File: config.mk
export PLATFORM = ihp-sg13g2
export DESIGN_NAME = alien_laser_ctrl
export DESIGN_NICKNAME = d
export VERILOG_FILES = /design/src/rtl/alien_laser_ctrl.sv
export SDC_FILE = /design/constraint.sdc
export NUM_CORES = 1
export LEC_CHECK = 0
export BUFFER_PORTS_ARGS = -buffer_cell sg13g2_buf_2
export CAP_MARGIN = 5
export CORE_MARGIN = 24
export CORE_UTILIZATION = 57
export CTS_BUF_LIST = sg13g2_buf_2
export CTS_CLUSTER_DIAMETER = 200
export DETAILED_ROUTE_END_ITERATION = 8
export PLACE_DENSITY = 0.83
export SYNTH_ARGS = -nofsm -noshare
export SYNTH_HDL_FRONTEND = slang
export SYNTH_SLANG_ARGS = --single-unit
File: constraint.sdc
create_clock -name clk -period 1.7 [get_ports clk]
set_clock_uncertainty 0.15 [all_clocks]
set_input_delay 0.085 -clock clk [delete_from_list [all_inputs] [get_ports clk]]
set_output_delay 0.085 -clock clk [all_outputs]
set_load 0.005 [all_outputs]
File: src/rtl/alien_laser_ctrl.sv
// Alien laser slot controller: three laser slots that accept fire requests,
// fall at a fixed tick rate and retire on barrier hit, ship hit or screen bottom.
module alien_laser_ctrl #(
  parameter logic [19:0] MOVE_DIV      = 20'd400000,
  parameter logic [9:0]  STEP          = 10'd2,
  parameter logic [9:0]  LASER_HEIGHT  = 10'd10,
  parameter logic [9:0]  SCREEN_BOTTOM = 10'd480,
  parameter logic [3:0]  FIRE_GAP      = 4'd8,
  parameter logic [9:0]  PARK_X        = 10'd0,
  parameter logic [9:0]  PARK_Y        = 10'd0
) (
  input  logic        clk,
  input  logic        rst,
  input  logic        mode,
  input  logic        fireReq,
  input  logic [9:0]  fireX,
  input  logic [9:0]  fireY,
  output logic        fireAck,
  input  logic [2:0]  alienLaserHit,
  input  logic [2:0]  shipHit,
  output logic [29:0] alienLaserXcoord,
  output logic [29:0] alienLaserYcoord,
  output logic [2:0]  laserActive,
  output logic        shipHitOut
);

  typedef enum logic {StIdle, StActive} slot_st_e;

  slot_st_e          st_q [3];
  slot_st_e          st_d [3];
  logic [2:0][9:0]   x_q, x_d;
  logic [2:0][9:0]   y_q, y_d;
  logic [19:0]       tick_cnt_q, tick_cnt_d;
  logic              tick_q, tick_d;
  logic [3:0]        gap_q, gap_d;
  logic              fire_ack_q, fire_ack_d;
  logic              ship_hit_out_q, ship_hit_out_d;

  logic [2:0]        idle;
  logic [2:0]        retire;
  logic [2:0]        load_sel;
  logic              fire_ok;
  logic [10:0]       bottom_sum [3];

  // Retire detection and lowest-index free slot selection from start-of-cycle state
  always_comb begin
    for (int i = 0; i < 3; i++) begin
      idle[i]       = (st_q[i] == StIdle);
      bottom_sum[i] = {1'b0, y_q[i]} + {1'b0, LASER_HEIGHT};
      retire[i]     = (st_q[i] == StActive) &&
                      (alienLaserHit[i] || shipHit[i] ||
                       (bottom_sum[i] >= {1'b0, SCREEN_BOTTOM}));
    end
    fire_ok     = fireReq && (gap_q == 4'd0) && (|idle);
    load_sel[0] = fire_ok && idle[0];
    load_sel[1] = fire_ok && idle[1] && !idle[0];
    load_sel[2] = fire_ok && idle[2] && !idle[1] && !idle[0];
  end

  // Next state: tick divider, fire gap, per-slot retire > move > load
  always_comb begin
    tick_cnt_d     = (tick_cnt_q == MOVE_DIV - 20'd1) ? 20'd0 : tick_cnt_q + 20'd1;
    tick_d         = (tick_cnt_q == MOVE_DIV - 20'd1);
    gap_d          = gap_q;
    fire_ack_d     = fire_ok;
    ship_hit_out_d = 1'b0;
    st_d           = st_q;
    x_d            = x_q;
    y_d            = y_q;

    if (fire_ok) begin
      gap_d = FIRE_GAP;
    end else if (tick_q && (gap_q != 4'd0)) begin
      gap_d = gap_q - 4'd1;
    end

    for (int i = 0; i < 3; i++) begin
      if (retire[i]) begin
        st_d[i] = StIdle;
        x_d[i]  = PARK_X;
        y_d[i]  = PARK_Y;
        if (shipHit[i]) ship_hit_out_d = 1'b1;
      end else if ((st_q[i] == StActive) && tick_q) begin
        y_d[i] = y_q[i] + STEP;
      end else if (load_sel[i]) begin
        st_d[i] = StActive;
        x_d[i]  = fireX;
        y_d[i]  = fireY;
      end
    end
  end

  // State registers; rst and attract mode both clear everything synchronously
  always_ff @(posedge clk) begin
    if (rst || !mode) begin
      tick_cnt_q     <= 20'd0;
      tick_q         <= 1'b0;
      gap_q          <= 4'd0;
      fire_ack_q     <= 1'b0;
      ship_hit_out_q <= 1'b0;
      for (int i = 0; i < 3; i++) begin
        st_q[i] <= StIdle;
        x_q[i]  <= PARK_X;
        y_q[i]  <= PARK_Y;
      end
    end else begin
      tick_cnt_q     <= tick_cnt_d;
      tick_q         <= tick_d;
      gap_q          <= gap_d;
      fire_ack_q     <= fire_ack_d;
      ship_hit_out_q <= ship_hit_out_d;
      st_q           <= st_d;
      x_q            <= x_d;
      y_q            <= y_d;
    end
  end

  // Registered outputs
  always_comb begin
    for (int i = 0; i < 3; i++) begin
      laserActive[i] = (st_q[i] == StActive);
    end
    alienLaserXcoord = x_q;
    alienLaserYcoord = y_q;
    fireAck          = fire_ack_q;
    shipHitOut       = ship_hit_out_q;
  end

endmodule
Word-level counts from Yosys, hierarchy flattened
Index checks and enable logic that the tools add are counted.

Register bits: 90. Input port bits: 30. Output and inout bits: 65.

Add/subtract/negate cells: 8. Order comparisons: 3. Equality and inequality tests: 1. Mux-type cells: 14. Bitwise gates (word level): 6. Reductions and logical operators: 38.

Operators by type and width (number): $mux 10 (6); $add 10x4->11 const B (3); $ge 11x9->1 const B (3); $add 10x2->10 const B (3); $add 20x1->20 const B (1); $eq 20x19->1 const B (1); $logic_and 1x1->1 (15); $reduce_or 2->1 (5); $mux 4 (2); $reduce_bool 2->1 (4); $logic_or 1x1->1 (7); $mux 1 (6); $not 1->1 (6); $reduce_and 2->1 (3); $logic_not 4->1 (1); $reduce_bool 4->1 (1); $sub 4x1->4 const B (1); $reduce_or 3->1 (1); $logic_not 1->1 (1).

Logic depth before layout (Yosys ltp)
Gate-level depths: netlist of the first run.

Word-level depth: 9. Mapped depth: 8. Mapped depth without buffers: 5.

Least setup slack after synthesis of the first run
No wires, ideal clock.

Path type: flip-flop to flip-flop. From: reg tick_cnt_q[0]. To: reg tick_cnt_q[18]. Setup time: 120 ps. Data arrival time: 1076 ps. Data required time: 1430 ps. Slack: 354 ps. Stages on the path, launching flop included: 7. Path buffers: 1. Period minus slack after synthesis: 1346 ps. Cell sequence: dfrbpq_1 nand4_1 nor4_2 buf_8 nand4_1 xor2_1 nor2_2.

Longest elaborated chain between the ends: 2. Elaborated cells between the ends (all ways): 3. Classes of those cells: add/sub: 1; eq/ne: 1; reduce/logical: 1.

Ends and longest elaborated chain: from (decl) (RTL line 33) `logic [19:0] tick_cnt_q, tick_cnt_d;`; from (signal assigned) (RTL line 107) `tick_cnt_q <= tick_cnt_d;`; branches (longest 2 deep; another with $add 20x1->20).

Several ways; the timed one is not identified. A chain may end at the register's enable or synchronous reset.

Worst setup path after layout of the first run
From: reg gap_q[1]. To: reg x_q, in the netlist alienLaserXcoord[2].

Longest elaborated chain between the ends: 5.

Ends and longest elaborated chain: from (decl) (RTL line 35) `logic [3:0] gap_q, gap_d;`; from (signal assigned) (RTL line 109) `gap_q <= gap_d;`; $logic_not 4->1 (RTL line 54) `fire_ok = fireReq && (gap_q == 4'd0) && (|idle);`; $logic_and 1x1->1 (2 in series) (RTL line 54); $logic_and 1x1->1 (RTL line 55) `load_sel[0] = fire_ok && idle[0];`; $reduce_and 2->1 (no line); to (signal, indexed assignment) (RTL line 103) `x_q[i] <= PARK_X;`; to (signal assigned) (RTL line 113) `x_q <= x_d;`; to (decl) (RTL line 31) `logic [2:0][9:0] x_q, x_d;`.

Every way passes these cells.

==> results of run 1 <==
-- layout make-up --
cell class              instances  area (um^2)
fillers                       660         3790
repair buffers                159         1600
clock inverters                 6         32.7
clock buffers                  17          154
multi-input cells             379         3530
flip-flops and latches         90         4410
tie cells                      90          653
inverters                      11         59.9
-- cell usage in the layout, fill, tap and decap left out, types with 5 or more instances in the layout --
cell           instances
a21oi_1               70
dfrbpq_1              90
nand2b_1              10
nor2_2                14
o21ai_1               20
a22oi_1                7
dlygate4sd3_1         29
a221oi_1               5
and4_1                 5
nand4_1               14
xor2_1                13
buf_2                115
nor3_1                16
and2_1                 9
inv_1                 17
nand3_1               21
tiehi                 90
nand2_1               95
a21o_1                 6
buf_1                 31
xnor2_1                7
nor2_1                45
-- cell families after synthesis --
kind of cell	after synthesis	synth area share [%]
and+or+nand+nor	247	25.2
AOI/OAI and AO/OA	108	12.4
DFF	90	52.4
buffers and inverters	46	5.57
xor gates and xnor gates	20	3.45
muxes	4	0.863
other	1	0.0863
-- metal layers --
| layer | routed length (um) | vias up |
|---|---|---|
| Metal1 | - | 2199 |
| Metal2 | 9820 | 1894 |
| Metal3 | 7350 | 167 |
| Metal4 | 884 | 5 |
| Metal5 | 24 | - |
-- report_power, final --
part	internal [mW]	switching, mW
sequential	2.87	0.0168
combinational	0.0985	0.126
clock	0.206	0.445
total	3.17	0.588
-- critical path, delay by kind of cell, from the launching register on --
| family | cells | cell delay, ns |
|---|---|---|
| AND/OR/NAND/NOR | 4 | 0.79 |
| AO/OA/AOI/OAI | 1 | 0.09 |
| flip-flops | 1 | 0.24 |
| buffers and inverters | 1 | 0.20 |
-- per-stage QoR --
step,setup slack [ns],instances,total power [mW]
finish,0.0932,752,3.76
detailed placement,0.0650,697,3.12
global placement,0.144,697,3.11
CTS,0.0406,749,3.77
global route,0.00678,752,3.87
floorplan,0.354,605,3.05
-- timing repair --
action,4_1_cts,5_1_grt
resized for setup,0,1
setup buffers,0,3
hold endpoints to repair,69,0
hold buffers,29,0
endpoints found under the setup margin,0,13
-- how the worst min path moves through the flow --
| stage | slack (ns) | depth (start not counted) | to |
|---|---|---|---|
| after global placement | 0.12 | 3 | shipHitOut |
| after CTS | 0.005 | 5 | alienLaserYcoord[27] |
| final | 0.04 | 5 | alienLaserYcoord[27] |
| after floorplan | 0.04 | 2 | alienLaserXcoord[0] |
| after detailed placement | 0.12 | 3 | shipHitOut |
| after global routing | 0.002 | 5 | alienLaserYcoord[29] |
-- sequential cells by signal, indices dropped and copies added (netlist names) --
| register | cells |
|---|---|
| tick_q | 1 |
| alienLaserXcoord | 30 |
| laserActive | 3 |
| tick_cnt_q | 20 |
| gap_q | 4 |
| shipHitOut | 1 |
| fireAck | 1 |
| alienLaserYcoord | 30 |
==> metrics.md, run 1 <==
| Metric | Value |
|---|---|
| Reg2reg end | alienLaserXcoord[2] |
| CP Launch Point | gap_q[1] |
| Die Wd | 169 um |
| Root Driver | buf_2 |
| Top cells by count, synth | 95 x nand2_1, 90 x dfrbpq_1, 70 x a21oi_1 |
| Global route hottest layer | Metal2 |
| Critical path arrival | 1.65 ns |
| Post-DP HPWL | approximately 14 mm |
| Endpoints failing setup | 0 |
| CP endpoint kind | register |
| # rows | 31 |
| #FFs+latches synth | 90 |
| Vias per Instance | around 5.7 |
| Die Area | 28700 um^2 |
| Relative slew slack | 87.8% |
| Data required, critical path | 1.75 ns |
| Ys flop type | dfrbpq_1 |
| Clock slew at reported path FFs | 0.08 ns |
| Critical path fanouts, max | 8 |
| Post-Place Cell Area | 9750 um^2 |
| Htree depth | 4 |
| Total track usage | 8.55% |
| Worst-path cell with the longest stage delay | nor2b_1 |
| Lkg Pwr | about 290 nW |
| # Taps | 0 |
| RSZ-0062 raised after global routing | no |
| Design Area, Final | 10400 um^2 |
| Worst Hold Class | input pin to register |
| Worst VDD drop | 6.80 mV |
| Final period util | 94.5% |
| Syn Area/Cell | 16.3 um^2 |
| Max-fanout violation count | 1 |
| Register area share after synthesis | a little over half |
| Final Hold Fails | 0 |
| Failing checks | fanout limit |
| Final-report max-slew violation count | 0 |
| Routed WL | 18.1 mm |
| TNS Setup | 0 ns |
| FF-to-FF setup slack | 0.09 ns |
| Overflow after GRT | 0 |
| Fmax | between 600 and 700 MHz |
| Startpoint types | register |
| CP max stage delay | ~0.30 ns |
| Via count | 4265 |
| Pin count of the biggest net entering global routing | 17 |
| Max-cap violation count | 0 |
| NumNets Final | 778 |
| Post-synth cell types | 34 |
| Metal4 GRT Util | 0.188% |
| Metal3 Use GR | 12.6% |
| Worst reg2reg path depth | 6 |
| Layout cell share with drive strength beyond 1 | 17.7% |
| RR Startpoint | gap_q[1] |
| Hold Crit Start | shipHit[2] |
| Worst slew pin tran | 0.306 ns |
| Vert. Die Dim | ~170 um |
| Avg WL per Cell | 24.0 um |
| DRT Pass-1 Iters | 4 |
| Crit path time final | 1.61 ns |
| Ys Warns | 1 |
| Post-synthesis cell area | between 8000 and 9000 um^2 |
| Cts bufs inserted | 17 |
| Vias in the first global route | 4185 |
| CTS Sinks | 90 |
| Detailed Route Iter0 Violations | 335 |
| Diode count | 0 |
| Cells after Synth | 516 |
| Clock latency on the worst-skew pair | 0.33 ns |
| Core area | 14200 um^2 |
| Setup crit end | alienLaserXcoord[2] |
| # DRC | 0 |
| Cell Pwr Density | 360 nW/um^2 |
| # IOs | 95 |
| Post-synth top area share | 52.4% |
| Initial antenna violation count | 0 |
| Antenna-violating nets left | 0 |
| Area Growth Syn to Fin | 24.1% |
| Initial Util | 59.1% |
| Grt Metal2 use | 22.6% |
| Cell with the most instances after synthesis | nand2_1 |
| Worst Hold Slack | 0.0360 ns |
| Dominant cell type by area after synthesis | dfrbpq_1 |
| Gpl congestion | 0.557 |
| Worst-path cell chain | nor4_2 > and2_1 > nor2b_1 > buf_2 > nand2_1 > a21oi_1 |
| Core Util, Final | 73.4% |
| First-pass GRT wire length | 27.9 mm |
| Number of port buffers | 94 |
| Run status | finished, violations left |
| Setup Crit Path Kind | register to register |
| Clock Tree Buf Depth | 2 |
| Synth area leaders | dfrbpq_1 52%, nand2_1 8.2%, a21oi_1 7.5% |
| CTS tree | done |
Note: power is estimated with default switching activity, not from simulation.
==> run 2, diff against run 1 <==
--- a/config.mk
+++ b/config.mk
@@ -9,10 +9,10 @@
 export CAP_MARGIN = 5
 export CORE_MARGIN = 24
 export CORE_UTILIZATION = 57
-export CTS_BUF_LIST = sg13g2_buf_2
+export CTS_BUF_LIST = sg13g2_buf_8
 export CTS_CLUSTER_DIAMETER = 200
 export DETAILED_ROUTE_END_ITERATION = 8
-export PLACE_DENSITY = 0.83
+export PLACE_DENSITY_LB_ADDON = 0.3
 export SYNTH_ARGS = -nofsm -noshare
 export SYNTH_HDL_FRONTEND = slang
 export SYNTH_SLANG_ARGS = --single-unit
==> run 2 against run 1 <==
The run still ends with fanout limit unresolved; sequential cell count is the same; combinational power shrank 3%; via count shrank 0.61%; utilization grew 0.84 points; wire length shrank 2.8%; setup slack gained 0.053 ns; non-clock buffer count shrank 10; sequential power is essentially flat; largest power group unchanged; highest routed layer is now Metal4.
==> metrics.md, run 2 (synthesis gave the netlist of run 1 again) <==
| Metric | Value |
|---|---|
| Run status | finished, violations left (unchanged) |
| Failing checks | fanout limit (unchanged) |
| Vert. Die Dim | 169 um (unchanged) |
| Max-fanout violation count | 1 (unchanged) |
| Sw frac | 15.3% (was 15.6%) |
| TNS Setup | 0 ns (unchanged) |
| NumNets Final | 768 (was 778) |
| Relative slew slack | 87.3% (was 87.8%) |
| CP endpoint kind | register (unchanged) |
| Gpl congestion | 0.558 (was 0.557) |
| First-pass GRT wire length | 27.8 mm (was 27.9 mm) |
| FF-to-FF setup slack | 0.15 ns (was 0.09 ns) |
| Overflow after GRT | 0 (unchanged) |
| Worst VDD drop | 4.83 mV (was 6.80 mV) |
| Final period util | 91.4% (was 94.5%) |
| Initial Util | 59.1% (unchanged) |
| Worst Hold Class | input pin to register (unchanged) |
| Die Area | 28700 um^2 (unchanged) |
| Detailed Route Iter0 Violations | 248 (was 335) |
| Combinational power share | 5.0% (was 6.0%) |
| # DRC | 0 (unchanged) |
| DRT Pass-1 Iters | 5 (was 4) |
| Crit path time final | 1.55 ns (was 1.61 ns) |
| Vias per Instance | 5.71 (was 5.67) |
| Lkg Pwr | 298 nW (was 290 nW) |
| Initial antenna violation count | 0 (unchanged) |
| Final-report max-slew violation count | 0 (unchanged) |
| DP Worst Slack | 0.196 ns (was 0.0650 ns) |
| Worst-path cell with the longest stage delay | dfrbpq_1 (was nor2b_1) |
| RSZ-0062 raised after global routing | no (unchanged) |
| Worst slew pin tran | 0.319 ns (was 0.306 ns) |
| Layout cell share with drive strength beyond 1 | 18.1% (was 17.7%) |
| Clock slew at reported path FFs | 0.03 ns (was 0.08 ns) |
| Critical path fanouts, max | 7 (was 8) |
| CTS tree | done (unchanged) |
| Core area | 14200 um^2 (unchanged) |
| Setup Crit Path Kind | register to register (unchanged) |
| # rows | 31 (unchanged) |
| Area Growth Syn to Fin | 25.6% (was 24.1%) |
| Max-cap violation count | 0 (unchanged) |
| Cell Pwr Density | 417 nW/um^2 (was 360 nW/um^2) |
| Critical path arrival | 1.50 ns (was 1.65 ns) |
| Clk network pwr share | 28.9% (was 17.3%) |
| Via count | 4239 (was 4265) |
| Fmax | 644 MHz (was 622 MHz) |
| Post-DP HPWL | 13.8 mm (was 14.0 mm) |
| Seq pwr share | 66.2% (was 76.7%) |
| Pin count of the biggest net entering global routing | 17 (unchanged) |
| Psw | 0.675 mW (was 0.588 mW) |
| Commonest non-fill, non-tap cell in the layout | buf_2 (unchanged) |
| Post CTS Setup Buffer Count | 0 (unchanged) |
| Top delay family on crit path | simple AND/OR/NAND/NOR gates (unchanged) |
| Final Hold Fails | 0 (unchanged) |
| Diode count | 0 (unchanged) |
| Commonest non-fill, non-tap cells in the layout | 100 x buf_2, 95 x nand2_1, 90 x dfrbpq_1, 90 x tiehi, 70 x a21oi_1 (was 115 x buf_2, 95 x nand2_1, 90 x dfrbpq_1, 90 x tiehi, 70 x a21oi_1) |
| Vias in the first global route | 4226 (was 4185) |
| Worst Hold Slack | 0.00802 ns (was 0.0360 ns) |
| Htree depth | 4 (unchanged) |
| Avg WL per Cell | 23.7 um (was 24.0 um) |
| Cts bufs inserted | 17 (unchanged) |
| Total track usage | 8.45% (was 8.55%) |
| Final setup margin | 0.147 ns (was 0.0932 ns) |
| # IOs | 95 (unchanged) |
| Routed WL | 17.6 mm (was 18.1 mm) |
| Antenna-violating nets left | 0 (unchanged) |
| Worst-path cell chain | nor4_2 > and2_1 > nor2b_1 > buf_2 > buf_1 > nand2_1 > a21oi_1 (was nor4_2 > and2_1 > nor2b_1 > buf_2 > nand2_1 > a21oi_1) |
| Die Wd | 169 um (unchanged) |
| Data required, critical path | 1.64 ns (was 1.75 ns) |
| CP max stage delay | 0.22 ns (was 0.30 ns) |
| Worst Path Buf+Inv | 2 (was 1) |
| Root Driver | buf_8 (was buf_2) |
| Number of port buffers | 94 (unchanged) |
| # Taps | 0 (unchanged) |
| Clock latency on the worst-skew pair | 0.23 ns (was 0.33 ns) |
| CTS Sinks | 90 (unchanged) |
| Startpoint types | register (unchanged) |
| Int Pwr | 3.73 mW (was 3.17 mW) |
| Clock Tree Buf Depth | 2 (unchanged) |
| Endpoints failing setup | 0 (unchanged) |
[run 2: cell type report]
cell class,count,area [um^2]
clock buffers,17,401
clock inverters,6,32.7
fillers,603,3670
inverters,11,59.9
multi-input cells,379,3530
flip-flops and latches,90,4410
tie cells,90,653
repair buffers,149,1480
[run 2: worst paths after layout]
kind                            cells past startpoint                start                   to
worst min register to register                      2  alienLaserXcoord[6]  alienLaserXcoord[6]
worst min-delay path                                3           shipHit[2]           shipHitOut
worst max register to register                      7             gap_q[1]  alienLaserXcoord[0]
worst max-delay path                                7             gap_q[1]  alienLaserXcoord[0]
[run 2: worst register-to-register path: stages (launching register included)]
cell	delay, ns
dfrbpq_1	0.22
nor4_2	0.22
and2_1	0.17
nor2b_1	0.19
buf_2	0.18
buf_1	0.12
nand2_1	0.08
a21oi_1	0.09
[run 2: per-layer routing]
metal	routed length (um)	up-vias	part of all wire [%]	global-route usage, %
Metal5	0	-	0	0
Metal4	604	0	3.4	0.126
Metal3	7250	114	41	12.5
Metal2	9720	1938	55	22.3
Metal1	-	2187	-	-
[run 2: power groups by stage]
stage                     sequential, mW  clock (mW)  combinational [mW]
after floorplan                     2.94           0               0.109
after global placement              2.94           0               0.178
after detailed placement            2.94           0               0.182
after CTS                           2.91        1.30               0.214
after global routing                2.91        1.38               0.242
final                               2.91        1.27               0.219
[run 2: through the flow]
step / area (um^2) / instances / total power, mW / utilization [%]
after floorplan: 9060 / 605 / 3.05 / -
after global placement: 9770 / 697 / 3.12 / 68.6
after detailed placement: 9770 / 697 / 3.12 / 68.6
after CTS: 10600 / 742 / 4.42 / 74.2
after global routing: 10600 / 742 / 4.53 / 74.2
final: 10600 / 742 / 4.40 / 74.2
[run 2: timing repair]
item / in CTS / in global routing
hold buffers: 22 / 0
endpoints found under the hold margin: 60 / 0
resized for setup: 0 / 0
==> run 3, diff against run 2 <==
--- a/config.mk
+++ b/config.mk
@@ -7,8 +7,8 @@
 export LEC_CHECK = 0
 export BUFFER_PORTS_ARGS = -buffer_cell sg13g2_buf_2
 export CAP_MARGIN = 5
-export CORE_MARGIN = 24
-export CORE_UTILIZATION = 57
+export CORE_MARGIN = 35
+export CORE_UTILIZATION = 52
 export CTS_BUF_LIST = sg13g2_buf_8
 export CTS_CLUSTER_DIAMETER = 200
 export DETAILED_ROUTE_END_ITERATION = 8
==> constraint.sdc (replaced) <==
create_clock -name clk -period 1.4 [get_ports clk]
set_clock_uncertainty 0.15 [all_clocks]
set_input_delay 0.07 -clock clk [delete_from_list [all_inputs] [get_ports clk]]
set_output_delay 0.07 -clock clk [all_outputs]
set_load 0.005 [all_outputs]
==> run 3 against run 2 <==
The flow still finishes with violations (fanout limit); sequential power rose by 22%; sequential cell count did not move; non-clock buffer count rose by 35; critical path type unchanged; utilization fell by 2.4 points; first-iteration DRC count fell by 5.2%.
==> metrics.md, run 3 (synthesis gave the netlist of run 1 again) <==
| Metric | Value |
|---|---|
| Run status | finished, violations left (unchanged) |
| Failing checks | fanout limit (unchanged) |
| Top Layer Used | Metal4 (unchanged) |
| # Taps | 0 (unchanged) |
| Final period util | 98.8% (was 91.4%) |
| Total Power | 5.37 mW (was 4.40 mW) |
| Setup Crit Path Kind | register to register (unchanged) |
| Metal3 wire len | 8.61 mm (was 7.25 mm) |
| Initial Util | 54.9% (was 59.1%) |
| # rows | 32 (was 31) |
| Vias per Instance | 5.63 (was 5.71) |
| Number of port buffers | 94 (unchanged) |
| Fillers | 716 (was 603) |
| CTS Sinks | 90 (unchanged) |
| CP endpoint kind | register (unchanged) |
| Worst reg2reg path depth | 7 (unchanged) |
| Final Hold Fails | 0 (unchanged) |
| Max-cap violation count | 0 (unchanged) |
| Worst slew pin tran | 0.223 ns (was 0.319 ns) |
| Commonest non-fill, non-tap cells in the layout | 106 x buf_2, 93 x nand2_1, 90 x tiehi, 86 x dfrbpq_1, 67 x a21oi_1 (was 100 x buf_2, 95 x nand2_1, 90 x dfrbpq_1, 90 x tiehi, 70 x a21oi_1) |
| DRT Pass-1 Iters | 5 (unchanged) |
| Diode count | 0 (unchanged) |
| Clock latency on the worst-skew pair | 0.23 ns (about the same) |
| CP Launch Point | gap_q[3] (was gap_q[1]) |
| Metal2 Wirelength | 10.4 mm (was 9.72 mm) |
| Hold Crit Start | shipHit[2] (unchanged) |
| Core area | 15300 um^2 (was 14200 um^2) |
| Antenna-violating nets left | 0 (unchanged) |
| NumNets Final | 803 (was 768) |
| Area Growth Syn to Fin | 30.9% (was 25.6%) |
| Data required, critical path | 1.34 ns (was 1.64 ns) |
| Cts bufs inserted | 17 (unchanged) |
| Overflow after GRT | 0 (unchanged) |
| Clock Tree Buf Depth | 2 (unchanged) |
| First-pass GRT wire length | 29.7 mm (was 27.8 mm) |
| RSZ-0062 raised after global routing | yes (was no) |
| Vert. Die Dim | 197 um (was 169 um) |
| Relative slew slack | 91.1% (was 87.3%) |
| Reg2reg end | alienLaserYcoord[27] (was alienLaserXcoord[0]) |
| Worst hold stages | 3 (unchanged) |
| Reg area | 4420 um^2 (was 4410 um^2) |
| Metal4 Routed Length | 601 um (was 604 um) |
| Final-report max-slew violation count | 0 (unchanged) |
| Crit path time final | 1.38 ns (was 1.55 ns) |
| Layout cell share with drive strength beyond 1 | 21.2% (was 18.1%) |
| Routed WL | 19.6 mm (was 17.6 mm) |
| Total track usage | 6.58% (was 8.45%) |
| DP Worst Slack | 0.00703 ns (was 0.196 ns) |
| FF-to-FF setup slack | 0.02 ns (was 0.15 ns) |
| Worst VDD drop | 9.85 mV (was 4.83 mV) |
| Max-fanout violation count | 1 (unchanged) |
| Vias in the first global route | 4276 (was 4226) |
| WHS Endpoint | shipHitOut (unchanged) |
| Final setup margin | 0.0174 ns (was 0.147 ns) |
| Critical path arrival | 1.32 ns (was 1.50 ns) |
| Die Area | 38900 um^2 (was 28700 um^2) |
| Critical path fanouts, max | 7 (unchanged) |
| Footprint of the multi-input gates | 3570 um^2 (was 3530 um^2) |
| # IOs | 95 (unchanged) |
| Via count | 4378 (was 4239) |
| CTS tree | done (unchanged) |
| Post-DP HPWL | 15.6 mm (was 13.8 mm) |
| Initial antenna violation count | 0 (unchanged) |
| RR Startpoint | gap_q[3] (was gap_q[1]) |
| Cell Pwr Density | 488 nW/um^2 (was 417 nW/um^2) |
| # DRC | 0 (unchanged) |
| Endpoints failing setup | 0 (unchanged) |
| Clock slew at reported path FFs | 0.03 ns (about the same) |
| Lkg Pwr | 334 nW (was 298 nW) |
| Fmax | 723 MHz (was 644 MHz) |
| Detailed Route Iter0 Violations | 235 (was 248) |
| Worst Hold Class | input pin to register (unchanged) |
| Root Driver | buf_8 (unchanged) |
| Avg WL per Cell | 25.3 um (was 23.7 um) |
| Startpoint types | register (unchanged) |
| Htree depth | 4 (unchanged) |
| Commonest non-fill, non-tap cell in the layout | buf_2 (unchanged) |
| Pin count of the biggest net entering global routing | 17 (unchanged) |
| Die Wd | 197 um (was 169 um) |
| Gpl congestion | 0.541 (was 0.558) |
run 3: cell count changes in the layout (fill, tap and decap cells not counted), moves of 3 or more:
cell | previous run | this run
buf_8 | 18 | 24
buf_2 | 100 | 106
dfrbpq_1 | 90 | 86
dfrbpq_2 | 0 | 4
buf_1 | 26 | 44
a21oi_2 | 0 | 3
buf_4 | 0 | 5
a21oi_1 | 70 | 67
run 3: layout make-up:
| type | count | area share, % |
|---|---|---|
| Clock buffer | 17 | 3.64 |
| Clock inverter | 6 | 0.297 |
| Inverter | 11 | 0.544 |
| Multi-Input combinational cell | 379 | 32.4 |
| Sequential cell | 90 | 40.1 |
| Tie cell | 90 | 5.93 |
| Timing Repair Buffer | 184 | 17.1 |
run 3: critical path, stage by stage, from the launching register on:
cell	delay, ns
dfrbpq_2	0.21
nor4_2	0.22
nand4_1	0.20
nor2_2	0.11
buf_8	0.10
buf_1	0.08
a21oi_1	0.07
a21oi_1	0.10
run 3: timing repair:
item	4_1_cts	5_1_grt
hold buffers	22	0
setup endpoints to repair	5	51
setup buffers	2	8
hold endpoints to repair	61	0
pin swaps	3	12
resized for setup	1	27
run 3: worst max path at each step:
stage	cells after the start	slack, ns	endpoint
5_1_grt	7	-0.05	alienLaserYcoord[27]
3_5_place_dp	7	0.007	tick_cnt_q[9]
4_1_cts	7	0.001	alienLaserYcoord[28]
6_report	7	0.02	alienLaserYcoord[27]
3_3_place_gp	6	0.04	alienLaserXcoord[24]
2_1_floorplan	6	0.05	tick_cnt_q[18]
run 3: stage by stage:
| step | TNS [ns] | util, % | instance area (um^2) | instances | hold WS, ns |
|---|---|---|---|---|---|
| 3_3_place_gp | 0 | 65.4 | 10000 | 722 | 0.114 |
| 6_report | 0 | 71.8 | 11000 | 777 | 0.0287 |
| 3_5_place_dp | 0 | 65.4 | 10000 | 722 | 0.120 |
| 2_1_floorplan | 0 | - | 9060 | 605 | 0.0258 |
| 4_1_cts | 0 | 70.8 | 10800 | 769 | 0.0215 |
| 5_1_grt | -0.199 | 71.8 | 11000 | 777 | 0.0357 |
run 3: metal layers:
layer | track usage [%] | vias up
Metal4 | 0 | 0
Metal3 | 10.3 | 129
Metal1 | - | 2269
Metal5 | 0 | -
Metal2 | 16.7 | 1980
run 3: where the power goes:
group          total (mW)  internal, mW  switching, mW
Clock                1.55         0.897          0.649
Combinational       0.291         0.130          0.161
Sequential           3.54          3.52         0.0177
Total                5.37          4.55          0.828
